$ cat src/rtl/imem_loader.sv
// -----------------------------------------------------------------------------
// imem_loader
//
// Write side of the Yu Core instruction memory. A byte stream arriving over a
// valid/ready handshake is packed little-endian into 32-bit instruction words.
// Each word goes to the instruction-memory write port at consecutive word
// addresses. The core is held in reset for as long as a load is in progress.
//
// Optional feature (compile-time macro): IMEM_LOADER_CHECKSUM_EN
//   defined   : `checksum` is the XOR of every word written by the current load.
//               It is cleared on an accepted start and is valid from `done`
//               until the next start.
//   undefined : `checksum` is tied to zero and no accumulator exists.
//
// Ports
//   clk            in   rising-edge clock
//   reset          in   synchronous, active-high reset
//   start          in   single-cycle load request (only honoured in IDLE)
//   baseAddr       in   first byte address; bits [1:0] are forced to zero
//   wordCount      in   number of words to load, latched on start
//   byteData       in   incoming byte
//   byteValid      in   byteData is valid
//   byteReady      out  loader accepts a byte this cycle
//   memWriteEnable out  instruction-memory write strobe (one cycle per word)
//   memAddr        out  write byte address
//   memWriteData   out  word to write
//   busy           out  load in progress (COLLECT, WRITE, DONE)
//   done           out  one-cycle pulse when a load completes
//   coreHold       out  holds the core in reset; equal to busy
//   checksum       out  running XOR of written words (see above)
// -----------------------------------------------------------------------------
module imem_loader #(
    parameter int ADDR_WIDTH  = 32,
    parameter int DATA_WIDTH  = 32,
    parameter int COUNT_WIDTH = 16
) (
    input  logic                   clk,
    input  logic                   reset,
    input  logic                   start,
    input  logic [ADDR_WIDTH-1:0]  baseAddr,
    input  logic [COUNT_WIDTH-1:0] wordCount,
    input  logic [7:0]             byteData,
    input  logic                   byteValid,
    output logic                   byteReady,
    output logic                   memWriteEnable,
    output logic [ADDR_WIDTH-1:0]  memAddr,
    output logic [DATA_WIDTH-1:0]  memWriteData,
    output logic                   busy,
    output logic                   done,
    output logic                   coreHold,
    output logic [DATA_WIDTH-1:0]  checksum
);

    typedef enum logic [1:0] {
        S_IDLE    = 2'd0,
        S_COLLECT = 2'd1,
        S_WRITE   = 2'd2,
        S_DONE    = 2'd3
    } state_e;

    // Masking (rather than slicing) keeps every baseAddr bit in use while
    // forcing word alignment.
    localparam logic [ADDR_WIDTH-1:0]  ALIGN_MASK  = {{(ADDR_WIDTH-2){1'b1}}, 2'b00};
    localparam logic [ADDR_WIDTH-1:0]  WORD_STRIDE = ADDR_WIDTH'(3'd4);
    localparam logic [COUNT_WIDTH-1:0] COUNT_ONE   = COUNT_WIDTH'(1'b1);

    state_e                 state_q, state_d;
    logic [ADDR_WIDTH-1:0]  addr_q, addr_d;
    logic [COUNT_WIDTH-1:0] count_q, count_d;
    logic [1:0]             idx_q, idx_d;
    logic [DATA_WIDTH-1:0]  word_q, word_d;

    logic                   byte_ready_q, byte_ready_d;
    logic                   mem_we_q, mem_we_d;
    logic [ADDR_WIDTH-1:0]  mem_addr_q, mem_addr_d;
    logic [DATA_WIDTH-1:0]  mem_wdata_q, mem_wdata_d;
    logic                   busy_q, busy_d;
    logic                   done_q, done_d;

    // Next-state, datapath and registered-output computation.
    always_comb begin
        state_d     = state_q;
        addr_d      = addr_q;
        count_d     = count_q;
        idx_d       = idx_q;
        word_d      = word_q;
        mem_addr_d  = mem_addr_q;
        mem_wdata_d = mem_wdata_q;

        case (state_q)
            S_IDLE: begin
                if (start) begin
                    addr_d  = baseAddr & ALIGN_MASK;
                    count_d = wordCount;
                    idx_d   = 2'd0;
                    word_d  = '0;
                    if (wordCount == '0) begin
                        state_d = S_DONE;
                    end else begin
                        state_d = S_COLLECT;
                    end
                end else begin
                    state_d = S_IDLE;
                end
            end
            S_COLLECT: begin
                // byte_ready_q is high throughout COLLECT, so acceptance
                // never depends combinationally on byteValid for the ready.
                if (byteValid && byte_ready_q) begin
                    word_d[{idx_q, 3'b000} +: 8] = byteData;
                    if (idx_q == 2'd3) begin
                        state_d     = S_WRITE;
                        idx_d       = 2'd0;
                        mem_addr_d  = addr_q;
                        mem_wdata_d = word_d;
                    end else begin
                        idx_d = idx_q + 2'd1;
                    end
                end else begin
                    state_d = S_COLLECT;
                end
            end
            S_WRITE: begin
                // Address wraps naturally modulo 2^ADDR_WIDTH.
                addr_d  = addr_q + WORD_STRIDE;
                count_d = count_q - COUNT_ONE;
                if (count_q == COUNT_ONE) begin
                    state_d = S_DONE;
                end else begin
                    state_d = S_COLLECT;
                end
            end
            S_DONE: begin
                state_d = S_IDLE;
            end
            default: begin
                state_d = S_IDLE;
            end
        endcase

        // Outputs are registered copies of the decoded next state.
        byte_ready_d = (state_d == S_COLLECT);
        mem_we_d     = (state_d == S_WRITE);
        busy_d       = (state_d != S_IDLE);
        done_d       = (state_d == S_DONE);
    end

    // State, datapath and output registers with synchronous reset.
    always_ff @(posedge clk) begin
        if (reset) begin
            state_q      <= S_IDLE;
            addr_q       <= '0;
            count_q      <= '0;
            idx_q        <= 2'd0;
            word_q       <= '0;
            byte_ready_q <= 1'b0;
            mem_we_q     <= 1'b0;
            mem_addr_q   <= '0;
            mem_wdata_q  <= '0;
            busy_q       <= 1'b0;
            done_q       <= 1'b0;
        end else begin
            state_q      <= state_d;
            addr_q       <= addr_d;
            count_q      <= count_d;
            idx_q        <= idx_d;
            word_q       <= word_d;
            byte_ready_q <= byte_ready_d;
            mem_we_q     <= mem_we_d;
            mem_addr_q   <= mem_addr_d;
            mem_wdata_q  <= mem_wdata_d;
            busy_q       <= busy_d;
            done_q       <= done_d;
        end
    end

`ifdef IMEM_LOADER_CHECKSUM_EN
    logic [DATA_WIDTH-1:0] checksum_q, checksum_d;

    // Checksum accumulation: cleared on an accepted start, folded in on WRITE.
    always_comb begin
        if (state_q == S_IDLE && start) begin
            checksum_d = '0;
        end else if (state_q == S_WRITE) begin
            checksum_d = checksum_q ^ mem_wdata_q;
        end else begin
            checksum_d = checksum_q;
        end
    end

    // Checksum register.
    always_ff @(posedge clk) begin
        if (reset) begin
            checksum_q <= '0;
        end else begin
            checksum_q <= checksum_d;
        end
    end

    assign checksum = checksum_q;
`else
    assign checksum = '0;
`endif

    assign byteReady      = byte_ready_q;
    assign memWriteEnable = mem_we_q;
    assign memAddr        = mem_addr_q;
    assign memWriteData   = mem_wdata_q;
    assign busy           = busy_q;
    assign done           = done_q;
    assign coreHold       = busy_q;

endmodule

$ cat config.mk
export PLATFORM = asap7
export DESIGN_NAME = imem_loader
export DESIGN_NICKNAME = d
export VERILOG_FILES = /design/src/rtl/imem_loader.sv
export SDC_FILE = /design/constraint.sdc
export NUM_CORES = 1
export LEC_CHECK = 0
export ABC_CLOCK_PERIOD_IN_PS = 250
export BUFFER_PORTS_ARGS = -buffer_cell BUFx2_ASAP7_75t_R
export CORE_MARGIN = 1
export CORE_UTILIZATION = 40
export CORNER = BC
export DETAILED_ROUTE_END_ITERATION = 7
export GPL_ROUTABILITY_DRIVEN = 1
export GPL_TIMING_DRIVEN = 0
export MAX_ROUTING_LAYER = M5
export PLACE_DENSITY = 0.67
export SLEW_MARGIN = 20
export SYNTH_ARGS = -nofsm -noshare
export SYNTH_HDL_FRONTEND = slang
export SYNTH_SLANG_ARGS = --single-unit
$ cat constraint.sdc
# times in ps, capacitances in fF
create_clock -name clk -period 250 [get_ports clk]
set_input_delay 37.5 -clock clk [delete_from_list [all_inputs] [get_ports clk]]
set_output_delay 37.5 -clock clk [all_outputs]
set_load 2 [all_outputs]
Word-level counts from Yosys, hierarchy flattened
Index checks and enable logic that the tools add are counted.
{"block": "word_totals", "mem_count": 0, "word_cells": 54, "ram_bits": 0, "regBits": 152, "latchBits": 0, "romBits": 0, "input_bits": 60, "output_inout_bits": 101}
{"block": "op_classes", "bitwise_logic": 0, "n_div": 0, "n_addsub": 4, "n_eq_ne": 10, "order_cmp": 0, "n_mux": 18, "mul": 0, "reduce_logical": 9, "shift": 2}
{"operator": "$pmux W32 S2", "count": 2}
{"operator": "$mux W32", "count": 3}
{"operator": "$add A32 B3 Y32 const B", "count": 1}
{"operator": "$bwmux W32", "count": 1}
{"operator": "$pmux W16 S2", "count": 1}
{"operator": "$shift A8 B7 Y32 const A", "count": 1}
{"operator": "$shiftx A8 B7 Y32", "count": 1}
{"operator": "$eq A16 B1 Y1 const B", "count": 1}
{"operator": "$logic_not A16 Y1", "count": 1}
{"operator": "$mux W16", "count": 1}
{"operator": "$mux W2", "count": 8}
{"operator": "$sub A16 B1 Y16 const B", "count": 1}
{"operator": "$eq A2 B2 Y1 const B", "count": 5}
{"operator": "$pmux W2 S4", "count": 1}
{"operator": "$neg A5 Y7", "count": 1}
{"operator": "$reduce_and A3 Y1", "count": 2}
{"operator": "$reduce_bool A2 Y1", "count": 3}
{"operator": "$eq A2 B1 Y1 const B", "count": 2}
{"operator": "$ne A2 B2 Y1 const B", "count": 2}
{"operator": "$pmux W2 S2", "count": 1}
{"operator": "$add A2 B1 Y2 const B", "count": 1}
{"operator": "$logic_not A2 Y1", "count": 1}
{"operator": "$reduce_and A2 Y1", "count": 1}
{"operator": "$logic_and A1 B1 Y1", "count": 1}

Depth between registers and ports, before layout
Gate-level depths: netlist of the first run.
{"block": "depth", "depth_word": 5, "mapped_depth": 8, "mapped_depth_nobuf": 5}

Worst setup path before layout of the first run
OpenSTA, ideal clock, no wires.
{"block": "synth_path", "path_kind": "reg-to-reg", "startpoint": "register addr_q[4]", "endpoint": "register addr_q[19]", "t_required_ps": 237.4, "path_buffers": 2, "arrival_time_ps": 213.8, "stages_incl_launch_ff": 8, "synth_period_minus_slack_ps": 226.5, "path_slack_ps": 23.5, "setup_time_ps": 12.6, "cell_sequence": "DFFHQNx1 OR5x1 BUFx3 OR5x1 BUFx6f OR5x1 OAI21x1 AOI221x1"}
{"block": "synth_between", "elab_chain_cells": 2}
{"item": "start: declaration", "line": "68", "source": "logic [ADDR_WIDTH-1:0] addr_q, addr_d;"}
{"item": "start signal: assignment", "line": "164", "source": "addr_q <= addr_d;"}
{"item": "$add A32 B3 Y32", "line": "125", "source": "addr_d = addr_q + WORD_STRIDE;"}
{"item": "$pmux W32 S2", "line": "90", "source": "case (state_q)"}
Every way passes these cells.
A chain may end at the register's enable or synchronous reset.

Final worst setup path of the first run
{"block": "layout_path", "startpoint": "register state_q[0]", "endpoint": "register word_q[18]"}
{"block": "layout_between", "elab_chain_cells": 3, "word_cells_on_any_way": 7, "cone_classes": "3 x eq/ne; 1 x mux; 3 x reduce/logical"}
{"item": "start: declaration", "line": "67", "source": "state_e state_q, state_d;"}
{"item": "start signal: assignment", "line": "163", "source": "state_q <= state_d;"}
{"item": "$eq A2 B1 Y1 / $logic_not A2 Y1 (equally long branches)", "line": "90"}
{"item": "$ne A2 B2 Y1 (no line) / $reduce_bool A2 Y1 (equally long branches)"}
{"item": "$reduce_and A3 Y1 (no line)"}
{"item": "end signal: assignment", "line": "167", "source": "word_q <= word_d;"}
{"item": "end: declaration", "line": "71", "source": "logic [DATA_WIDTH-1:0] word_q, word_d;"}
Parallel ways exist; a longest one is shown, timed or not.

==> flow_summary.yaml, run 1 <==
global_routing:
  grt-ovfl-total: 0
  grt_pass1_vias: 8352
  grt_use_total_pct: 13.08
  grt_max_degree: 17
  grt_pass1_wl_um: 4512
die:
  die_area_sq_um: 356.0
  die_w_um: 18.87
  ios: 161
  core_sq_um: 281.1
  start_util_pct: 40.48
  die_h_um: 18.87
  num_rows: 62
critical_path:
  r2r_slack_ps: 7
  critPathMaxFanout: 10
  rr_worst_depth: 8
  cp.required_ps: 300
  worstReg2RegStart: "state_q[0]"
  r2r_end: "word_q[18]"
  cp-start-kind: "register"
  path_class: "reg -> reg"
  crit_arrival_ps: 293
  cp-end-kind: "register"
sta:
  worst_slew_pin_slew_ps: 75.22
  setup-tns-final_ps: 0
  final.min_clock_period_ps: 243.4
  hold_viol: 0
  hold_slack_ps: 1.681
  slew_violations: 0
  fin_skew_ps: 4.372
  rsz0062_at_grt: "no"
  finalSetupViolations: 0
  fmax_mhz: 4108
  relSlewSlack_pct: 76.49
  finalCritPeriodShare_pct: 97.38
cts:
  cts_buffers: 17
  root_buffer: "BUFx4"
  clkLatencyLatePin_ps: 63
  cts_sinks: 140
  ctsHtreeMaxLevel: 4
  clkTransAtPathRegs_ps: 12
  cts_tree: "built"
  cts_buffer_depth: 2
route:
  via_count: 9287
  wl_per_cell_um: 2.396
  vias_per_cell: 7.382
  drtIter0Drc: 268
  ant_nets: 0
  drtPass1Iterations: 4
  drt_wl_total_um: 3014
  drc: 0
synth:
  synth_comb_area_leader: "compound AO/OA/AOI/OAI gates"
  seq_area_frac_synth_pct: 35.87
  synth_compound_area_share_pct: 29.25
  async_reset_ff_share_pct: 0
  synth-simple-area-share_pct: 22.11
  synthFlopType: "DFFHQNx1"
  syn_area_per_cell_sq_um: 0.1226
  syn_area_sq_um: 113.8
  synth.distinct_cells: 38
  synthXorXnorAreaFrac_pct: 0
  ys_ff_latch: 140
  synth_cells: 928
  synthAdderAreaFrac_pct: 0
  yosysWarnings: 1
placed_design:
  place.port_buffers: 123
  gp_congestion: 0.6844
  hpwl_um: 2268
layout:
  antennaDiodeCount: 0
  nets: 1182
  drive_gt1_share_pct: 36.95
  area.growth.synth_to_final_pct: 18.99
  fill_cells: 1496
hold_path:
  whs_path_depth: 4
  hold_class: "in -> reg"
  holdPathEnd: "count_q[13]"
  min-delay-start: "wordCount[13]"
power:
  vdd_ir_drop_max_uv: 5004
  p_leak_nw: 86.48
  p_per_area_mw_per_mm2: 16530
run_status:
  outcome: "finished clean"
flow_run:
  max-cap-violations: 0
[synth_stat cells (3+ instances only)]
| cell type | n | area (sq um) |
|---|---|---|
| NOR3x1 | 5 | 0.8019 |
| NAND3x1 | 3 | 0.4811 |
| BUFx6f | 4 | 0.5832 |
| INVx1 | 119 | 5.205 |
| AO221x1 | 9 | 1.312 |
| OR3x1 | 53 | 4.636 |
| OAI21x1 | 15 | 1.750 |
| BUFx8 | 4 | 0.6998 |
| OR4x1 | 25 | 2.552 |
| AO21x1 | 78 | 6.823 |
| OR2x2 | 4 | 0.3499 |
| BUFx4f | 3 | 0.3499 |
| AND3x1 | 41 | 3.587 |
| BUFx3 | 3 | 0.2624 |
| OA21x2 | 32 | 3.266 |
| OR3x4 | 3 | 0.3937 |
| NOR2x1 | 26 | 2.274 |
| OA211x2 | 54 | 6.299 |
| OA22x2 | 4 | 0.5832 |
| AND2x2 | 29 | 2.537 |
| AND5x1 | 7 | 0.8165 |
| AND4x1 | 9 | 0.9185 |
| OR4x2 | 3 | 0.3499 |
| AO32x1 | 12 | 1.400 |
| DFFHQNx1 | 140 | 40.82 |
| AOI211x1 | 29 | 5.074 |
| OR5x1 | 9 | 1.050 |
| AOI21x1 | 35 | 4.082 |
| BUFx2 | 100 | 7.290 |
| AO22x1 | 3 | 0.3937 |
| NAND2x1 | 48 | 4.199 |
| OAI22x1 | 11 | 1.604 |
[cell usage in the layout, fill, tap and decap left out, drive strengths merged, types with 29 or more instances in the layout]
cell type,instances
OR3,57
NAND2,48
AOI211,29
OA21,32
DFFHQN,140
AND3,41
TIELO,34
AOI21,35
OA211,54
BUF,283
AND2,29
INV,124
AO21,78
[timing repair]
item | in CTS | in global routing
resized for setup | 0 | 0
endpoints found under the hold margin | 19 | 0
setup buffers | 0 | 0
hold buffers | 19 | 0
endpoints found under the setup margin | 0 | 0
[state kept, by name, indices dropped and copies added, names as in the netlist]
signal          flops
memWriteData       32
addr_q             30
memAddr            30
word_q             24
count_q            16
idx_q               2
state_q             2
busy                1
byteReady           1
done                1
memWriteEnable      1
[where the power goes]
group          leakage (nW)  internal [mW]  switching [mW]
registers              22.9          0.879          0.0293
clock network          5.90          0.669           0.361
logic                  57.7          0.131           0.170
total                  86.5           1.68           0.560
[kinds of logic after synthesis]
group                  count (synthesis)
and+or+nand+nor                      267
DFF                                  140
AOI/OAI and AO/OA                    286
buffers and inverters                234
other                                  1
[final cells by class]
cell class	instances	area, sq um	share of cell area (%)
well taps	124	3.616	2.670
repair buffers	142	10.35	7.644
flip-flops and latches	140	40.82	30.15
inverters	119	5.205	3.844
tie cells	34	1.487	1.098
plain buffers	115	9.287	6.858
multi-input cells	553	58.45	43.16
clock inverters	5	0.3937	0.2907
clock buffers	26	5.803	4.285
[layer usage]
| layer | GRT usage [%] | up-vias | wire (um) |
|---|---|---|---|
| M1 | - | 3576 | - |
| M2 | 24.00 | 4955 | 1208 |
| M3 | 19.74 | 637 | 1428 |
| M4 | 2.147 | 119 | 276 |
| M5 | 2.975 | 0 | 101 |
| M6 | - | 0 | 0 |
| M7 | - | - | 0 |
[critical path, stage by stage (launching register included)]
cell	delay, ps
DFFHQNx1	34
BUFx2	22
INVx1	30
AND4x1	27
BUFx2	20
NOR2x1	27
BUFx2	33
OR3x1	25
AOI21x1	9
[through the flow]
| step | instances | power, mW | util [%] | setup WS (ps) | instance area, sq um |
|---|---|---|---|---|---|
| floorplan | 961 | 1.160 | - | 23.55 | 115.3 |
| global placement | 1208 | 1.223 | 45.47 | 10.46 | 127.8 |
| detailed placement | 1208 | 1.223 | 45.47 | 9.828 | 127.8 |
| CTS | 1258 | 2.237 | 48.17 | 9.842 | 135.4 |
| global route | 1258 | 2.278 | 48.17 | 0.1688 | 135.4 |
| finish | 1258 | 2.239 | 48.17 | 6.552 | 135.4 |
[worst max path at each step]
stage	from	end	slack, ps	depth (start not counted)
after floorplan	addr_q[4]	addr_q[19]	24	7
after global placement	addr_q[4]	addr_q[19]	10	7
after detailed placement	addr_q[4]	addr_q[19]	10	7
after CTS	state_q[0]	word_q[14]	10	8
after global routing	state_q[0]	word_q[18]	0.2	8
final	state_q[0]	word_q[18]	7	8
Note: power is estimated with default switching activity, not from simulation.
==> run 2: changes to the inputs <==
Settings changed: ABC_CLOCK_PERIOD_IN_PS 250 to 245.
Clock period 250 ps to 245 ps, I/O delays scaled along.
==> run 2 against run 1 <==
  * Global-route usage hardly changed
  * Register-to-register slack is essentially flat
  * Final cell count about the same
  * Critical path depth fell by 2
  * Clock-buffer cell count unchanged
  * Routed wire length hardly changed
  * Maximum frequency up 2.4%
  * Sequential power increased by 2%
  * Power increased by 2.1%
  * Sequential share of layout area hardly changed
  * First-iteration DRC count is 11% higher
  * Die area unchanged
  * Critical endpoint is now addr_q[19]
  * Highest routed layer unchanged
==> flow_summary.yaml, run 2 (synthesis results as in run 1) <==
flow_run:
  max-cap-violations: 0
layout:
  multi_input_comb_area_sq_um: 58.45
  antennaDiodeCount: 0
  drive_gt1_share_pct: 37.09
  largest_reg_flops: 32
  fill_cells: 1500
  nets: 1183
  postLayoutCoreUtil_pct: 48.20
  final-seq-area_sq_um: 40.82
  area.growth.synth_to_final_pct: 19.06
  layout_commonest_cell: "BUFx2"
  final_cell_mix: "244 x BUFx2, 140 x DFFHQNx1, 118 x INVx1"
critical_path:
  cp-end-kind: "register"
  crit_chain: "OR5x1 > OR2x4 > BUFx2 > OR3x4 > AO21x1 > AOI221x1"
  critPathMaxFanout: 10
  slowest_delay_ps: 52
  crit_arrival_ps: 288
  path_class: "reg -> reg"
  cp.required_ps: 295
  cp-start-kind: "register"
  slowest_stage: "DFFHQNx1"
power:
  internal_power_mw: 1.713
  sw_frac_of_total_pct: 25.02
  vdd_ir_drop_max_uv: 5108
  p_switching_uw: 571.8
  p_clk_share_pct: 46.0
  p_leak_nw: 86.54
  p_per_area_mw_per_mm2: 16860
  seq_power_share_pct: 40.6
  power_frac_comb_pct: 13.4
cts:
  cts_tree: "built"
  cts_sinks: 140
  cts_buffers: 17
  cts_setup_buffers: 0
  root_buffer: "BUFx4"
  cts_buffer_depth: 2
  clkTransAtPathRegs_ps: 13
  ctsHtreeMaxLevel: 4
  clkLatencyLatePin_ps: 63
global_routing:
  grt_max_degree: 17
  grt_pass1_vias: 8358
  grt_pass1_wl_um: 4513
  grt_use_m4_pct: 2.147
  grt.m3_usage_pct: 19.74
  grt_use_total_pct: 13.08
  grt_util_m2_pct: 24.01
  grt-ovfl-total: 0
  top_usage_layer: "M2"
sta:
  final.min_clock_period_ps: 237.8
  relSlewSlack_pct: 76.80
  fin_skew_ps: 4.005
  slew_violations: 0
  finalCritPeriodShare_pct: 97.04
  rsz0062_at_grt: "no"
  hold_viol: 0
  finalSetupViolations: 0
  fmax_mhz: 4206
  setup-tns-final_ps: 0
  worst_slew_pin_slew_ps: 74.24
die:
  die_w_um: 18.87
  die_h_um: 18.87
  core_sq_um: 281.1
  start_util_pct: 40.48
  die_area_sq_um: 356.0
  num_rows: 62
  ios: 161
placed_design:
  place.port_buffers: 123
  gp_congestion: 0.6844
  hpwl_um: 2268
route:
  drt_wl_total_um: 3016
  vias_per_cell: 7.477
  via_count: 9413
  drtIter0Drc: 297
  drc: 0
  ant_nets: 0
  drtPass1Iterations: 4
  wl_per_cell_um: 2.396
hold_path:
  hold_class: "in -> reg"
run_status:
  outcome: "finished clean"
-- run 2: changes by cell type in the layout (fill, tap and decap cells not counted) --
| cell | delta |
|---|---|
| BUFx2 | +1 |
| INVx1 | -1 |
| INVx2 | +1 |
-- run 2: final timing paths --
path,from,endpoint,slack [ps],cells after the start
worst min-delay path,wordCount[4],count_q[4],1,4
worst max register to register,addr_q[10],addr_q[19],7,6
worst min register to register,count_q[11],count_q[11],42,1
worst max-delay path,addr_q[10],addr_q[19],7,6
-- run 2: repair_timing --
item                                    in CTS  in global routing
hold buffers                                20                  0
endpoints found under the hold margin       20                  0
endpoints found under the setup margin       0                 10
resized for setup                            0                  1
-- run 2: power groups by stage --
stage / Sequential (mW) / Clock [mW] / Combinational [mW]
final: 0.927 / 1.05 / 0.307
after global routing: 0.927 / 1.08 / 0.319
after CTS: 0.926 / 1.05 / 0.304
after detailed placement: 0.952 / 0 / 0.296
after global placement: 0.952 / 0 / 0.296
after floorplan: 0.948 / 0 / 0.236
-- run 2: area by class of cell --
class                           instances  share of cell area (%)
Multi-Input combinational cell        553                   43.14
Sequential cell                       140                   30.13
Timing Repair Buffer                  143                   7.693
Buffer                                115                   6.854
Clock buffer                           26                   4.282
Inverter                              119                   3.852
Tap cell                              124                   2.668
Tie cell                               34                   1.097
Clock inverter                          5                  0.2905
-- run 2: layer usage --
metal | vias to the layer above | routed length [um]
M7 | - | 0
M6 | 0 | 0
M5 | 0 | 106
M4 | 124 | 257
M3 | 634 | 1424
M2 | 5077 | 1228
M1 | 3578 | -
-- run 2: metrics by stage --
step | setup slack [ps] | instance area (sq um) | hold WS [ps] | power (mW) | cells
floorplan | 18.55 | 115.3 | 39.37 | 1.183 | 961
global placement | 5.462 | 127.8 | 41.25 | 1.248 | 1208
detailed placement | 4.828 | 127.8 | 40.91 | 1.248 | 1208
CTS | 4.842 | 135.5 | 0.3966 | 2.283 | 1259
global route | 3.102 | 135.5 | 0.01409 | 2.325 | 1259
finish | 7.247 | 135.5 | 0.9958 | 2.285 | 1259
-- run 2: worst max-delay path, delay by kind of cell (launching register included) --
family	cells	cell delay, ps
AOI/OAI and AO/OA	2	28
buffers and inverters	1	25
DFF	1	52
and+or+nand+nor	3	119
==> run 3: changes to the inputs <==
Settings changed: CTS_BUF_LIST from default to BUFx16f_ASAP7_75t_R, MAX_ROUTING_LAYER M5 to default.
==> run 3 against run 2 <==
  * Non-clock buffer count fell by 20
  * Power rose by 5.4%
  * Sequential share of layout area rose by 0.11 points
  * Highest routed layer unchanged
  * Combinational power fell by 2%
  * Critical path type unchanged
  * Critical endpoint unchanged
==> flow_summary.yaml, run 3 (synthesis results as in run 1) <==
sta:
  relSlewSlack_pct: 77.01
  setup-tns-final_ps: 0
  fmax_mhz: 4163
  rsz0062_at_grt: "no"
  slew_violations: 0
  finalSetupViolations: 0
  hold_viol: 0
  layout_setup_ws_ps: 4.793
  final.min_clock_period_ps: 240.2
  fin_skew_ps: 5.030
  worst_slew_pin_slew_ps: 73.56
  finalCritPeriodShare_pct: 98.04
global_routing:
  grt_use_total_pct: 10.02
  grt_pass1_vias: 8282
  grt_pass1_wl_um: 4481
  grt-ovfl-total: 0
  grt_max_degree: 17
critical_path:
  slowest_stage: "DFFHQNx1"
  cp-end-kind: "register"
  path_class: "reg -> reg"
  crit_family: "simple AND/OR/NAND/NOR gates"
  cpMostUsedCell: "OR5x1"
  worst-path-buf-inv: 2
  critPathMaxFanout: 10
  crit_chain: "OR5x1 > BUFx3 > OR5x1 > BUFx6f > OR5x1 > OAI21x1 > AOI221x1"
  cp-start-kind: "register"
  crit_arrival_ps: 281
  cp.required_ps: 285
  slowest_delay_ps: 50
placed_design:
  place.port_buffers: 123
  pre_cts_ws_ps: 4.901
  hpwl_um: 2268
  dpl_cell_area_sq_um: 127.8
  gp_congestion: 0.6147
layout:
  multi_input_comb_area_sq_um: 58.45
  antennaDiodeCount: 0
  largest_reg_flops: 32
  drive_gt1_share_pct: 35.87
  layout_commonest_cell: "BUFx2"
  area.growth.synth_to_final_pct: 18.61
  fin_area_sq_um: 135.0
  final_cell_mix: "223 x BUFx2, 140 x DFFHQNx1, 119 x INVx1"
  nets: 1163
  final-seq-area_sq_um: 40.82
  postLayoutCoreUtil_pct: 48.02
  fill_cells: 1486
die:
  start_util_pct: 40.48
  die_w_um: 18.87
  num_rows: 62
  die_area_sq_um: 356.0
  ios: 161
  die_h_um: 18.87
  core_sq_um: 281.1
power:
  sw_frac_of_total_pct: 25.77
  power_frac_comb_pct: 12.5
  p_per_area_mw_per_mm2: 17840
  p_switching_uw: 620.7
  p_clk_share_pct: 48.9
  p_leak_nw: 86.75
  internal_power_mw: 1.788
  seq_power_share_pct: 38.6
  vdd_ir_drop_max_uv: 10610
  p_total_mw: 2.409
route:
  drtIter0Drc: 276
  drc: 0
  ant_nets: 0
  vias_per_cell: 7.528
  via_count: 9327
  wl_m3_um: 1409
  drt_wl_total_um: 3019
  wl_m4_um: 301
  drtPass1Iterations: 4
  wl_per_cell_um: 2.437
  routedLengthm2_um: 1190
cts:
  cts_buffers: 17
  cts_tree: "built"
  cts_sinks: 140
  cts_setup_buffers: 0
  clkTransAtPathRegs_ps: 9
  ctsHtreeMaxLevel: 4
  clkLatencyLatePin_ps: 47
  cts_buffer_depth: 2
  root_buffer: "BUFx16f"
hold_path:
  hold_class: "in -> reg"
run_status:
  outcome: "finished clean"
flow_run:
  max-cap-violations: 0
run 3: cell types whose count changed in the layout (fill, tap and decap cells not counted), sizes merged:
| cell | delta |
|---|---|
| INV | +6 |
| BUF | -26 |
run 3: power by group through the flow:
| stage | combinational (mW) | clock, mW | sequential, mW |
|---|---|---|---|
| 3_5_place_dp | 0.296 | 0 | 0.952 |
| 2_1_floorplan | 0.236 | 0 | 0.948 |
| 6_report | 0.300 | 1.18 | 0.930 |
| 3_3_place_gp | 0.296 | 0 | 0.952 |
| 5_1_grt | 0.312 | 1.21 | 0.930 |
| 4_1_cts | 0.297 | 1.18 | 0.931 |
run 3: layout make-up:
cell class | count | share of cell area (%)
multi-input combinational | 553 | 43.30
tie | 34 | 1.102
sequential | 140 | 30.24
clock inverter | 11 | 0.5400
buffer | 115 | 6.880
inverter | 119 | 3.867
timing repair buffer | 123 | 6.642
clock buffer | 20 | 4.752
tap | 124 | 2.678
run 3: through the flow:
| stage | instances | hold WS [ps] |
|---|---|---|
| final | 1239 | 6.106 |
| after detailed placement | 1208 | 40.90 |
| after CTS | 1239 | 5.476 |
| after global placement | 1208 | 41.24 |
| after global routing | 1239 | 4.802 |
| after floorplan | 961 | 39.37 |
run 3: final timing paths:
check / startpoint / endpoint / slack (ps) / cells after the start
setup / recovery: addr_q[4] / addr_q[19] / 5 / 7
hold / removal: baseAddr[30] / addr_q[30] / 6 / 3
setup reg to reg: addr_q[4] / addr_q[19] / 5 / 7
hold reg to reg: count_q[11] / count_q[11] / 42 / 1
run 3: routing by layer:
layer | vias to the layer above | share of wire [%] | global-route usage, %
M7 | - | 0 | 0
M6 | 0 | 0 | 0
M5 | 0 | 3.9 | 3.396
M4 | 128 | 10 | 2.670
M3 | 666 | 47 | 19.37
M2 | 4995 | 39 | 23.50
M1 | 3538 | - | -
run 3: tightest hold or removal path, stage by stage:
cell      delay [ps]
BUFx2             12
OAI21x1            8
AOI211x1           7
run 3: timing repair:
action | in CTS | in global routing
resized for setup | 0 | 1
endpoints found under the setup margin | 0 | 13
hold buffers | 0 | 0
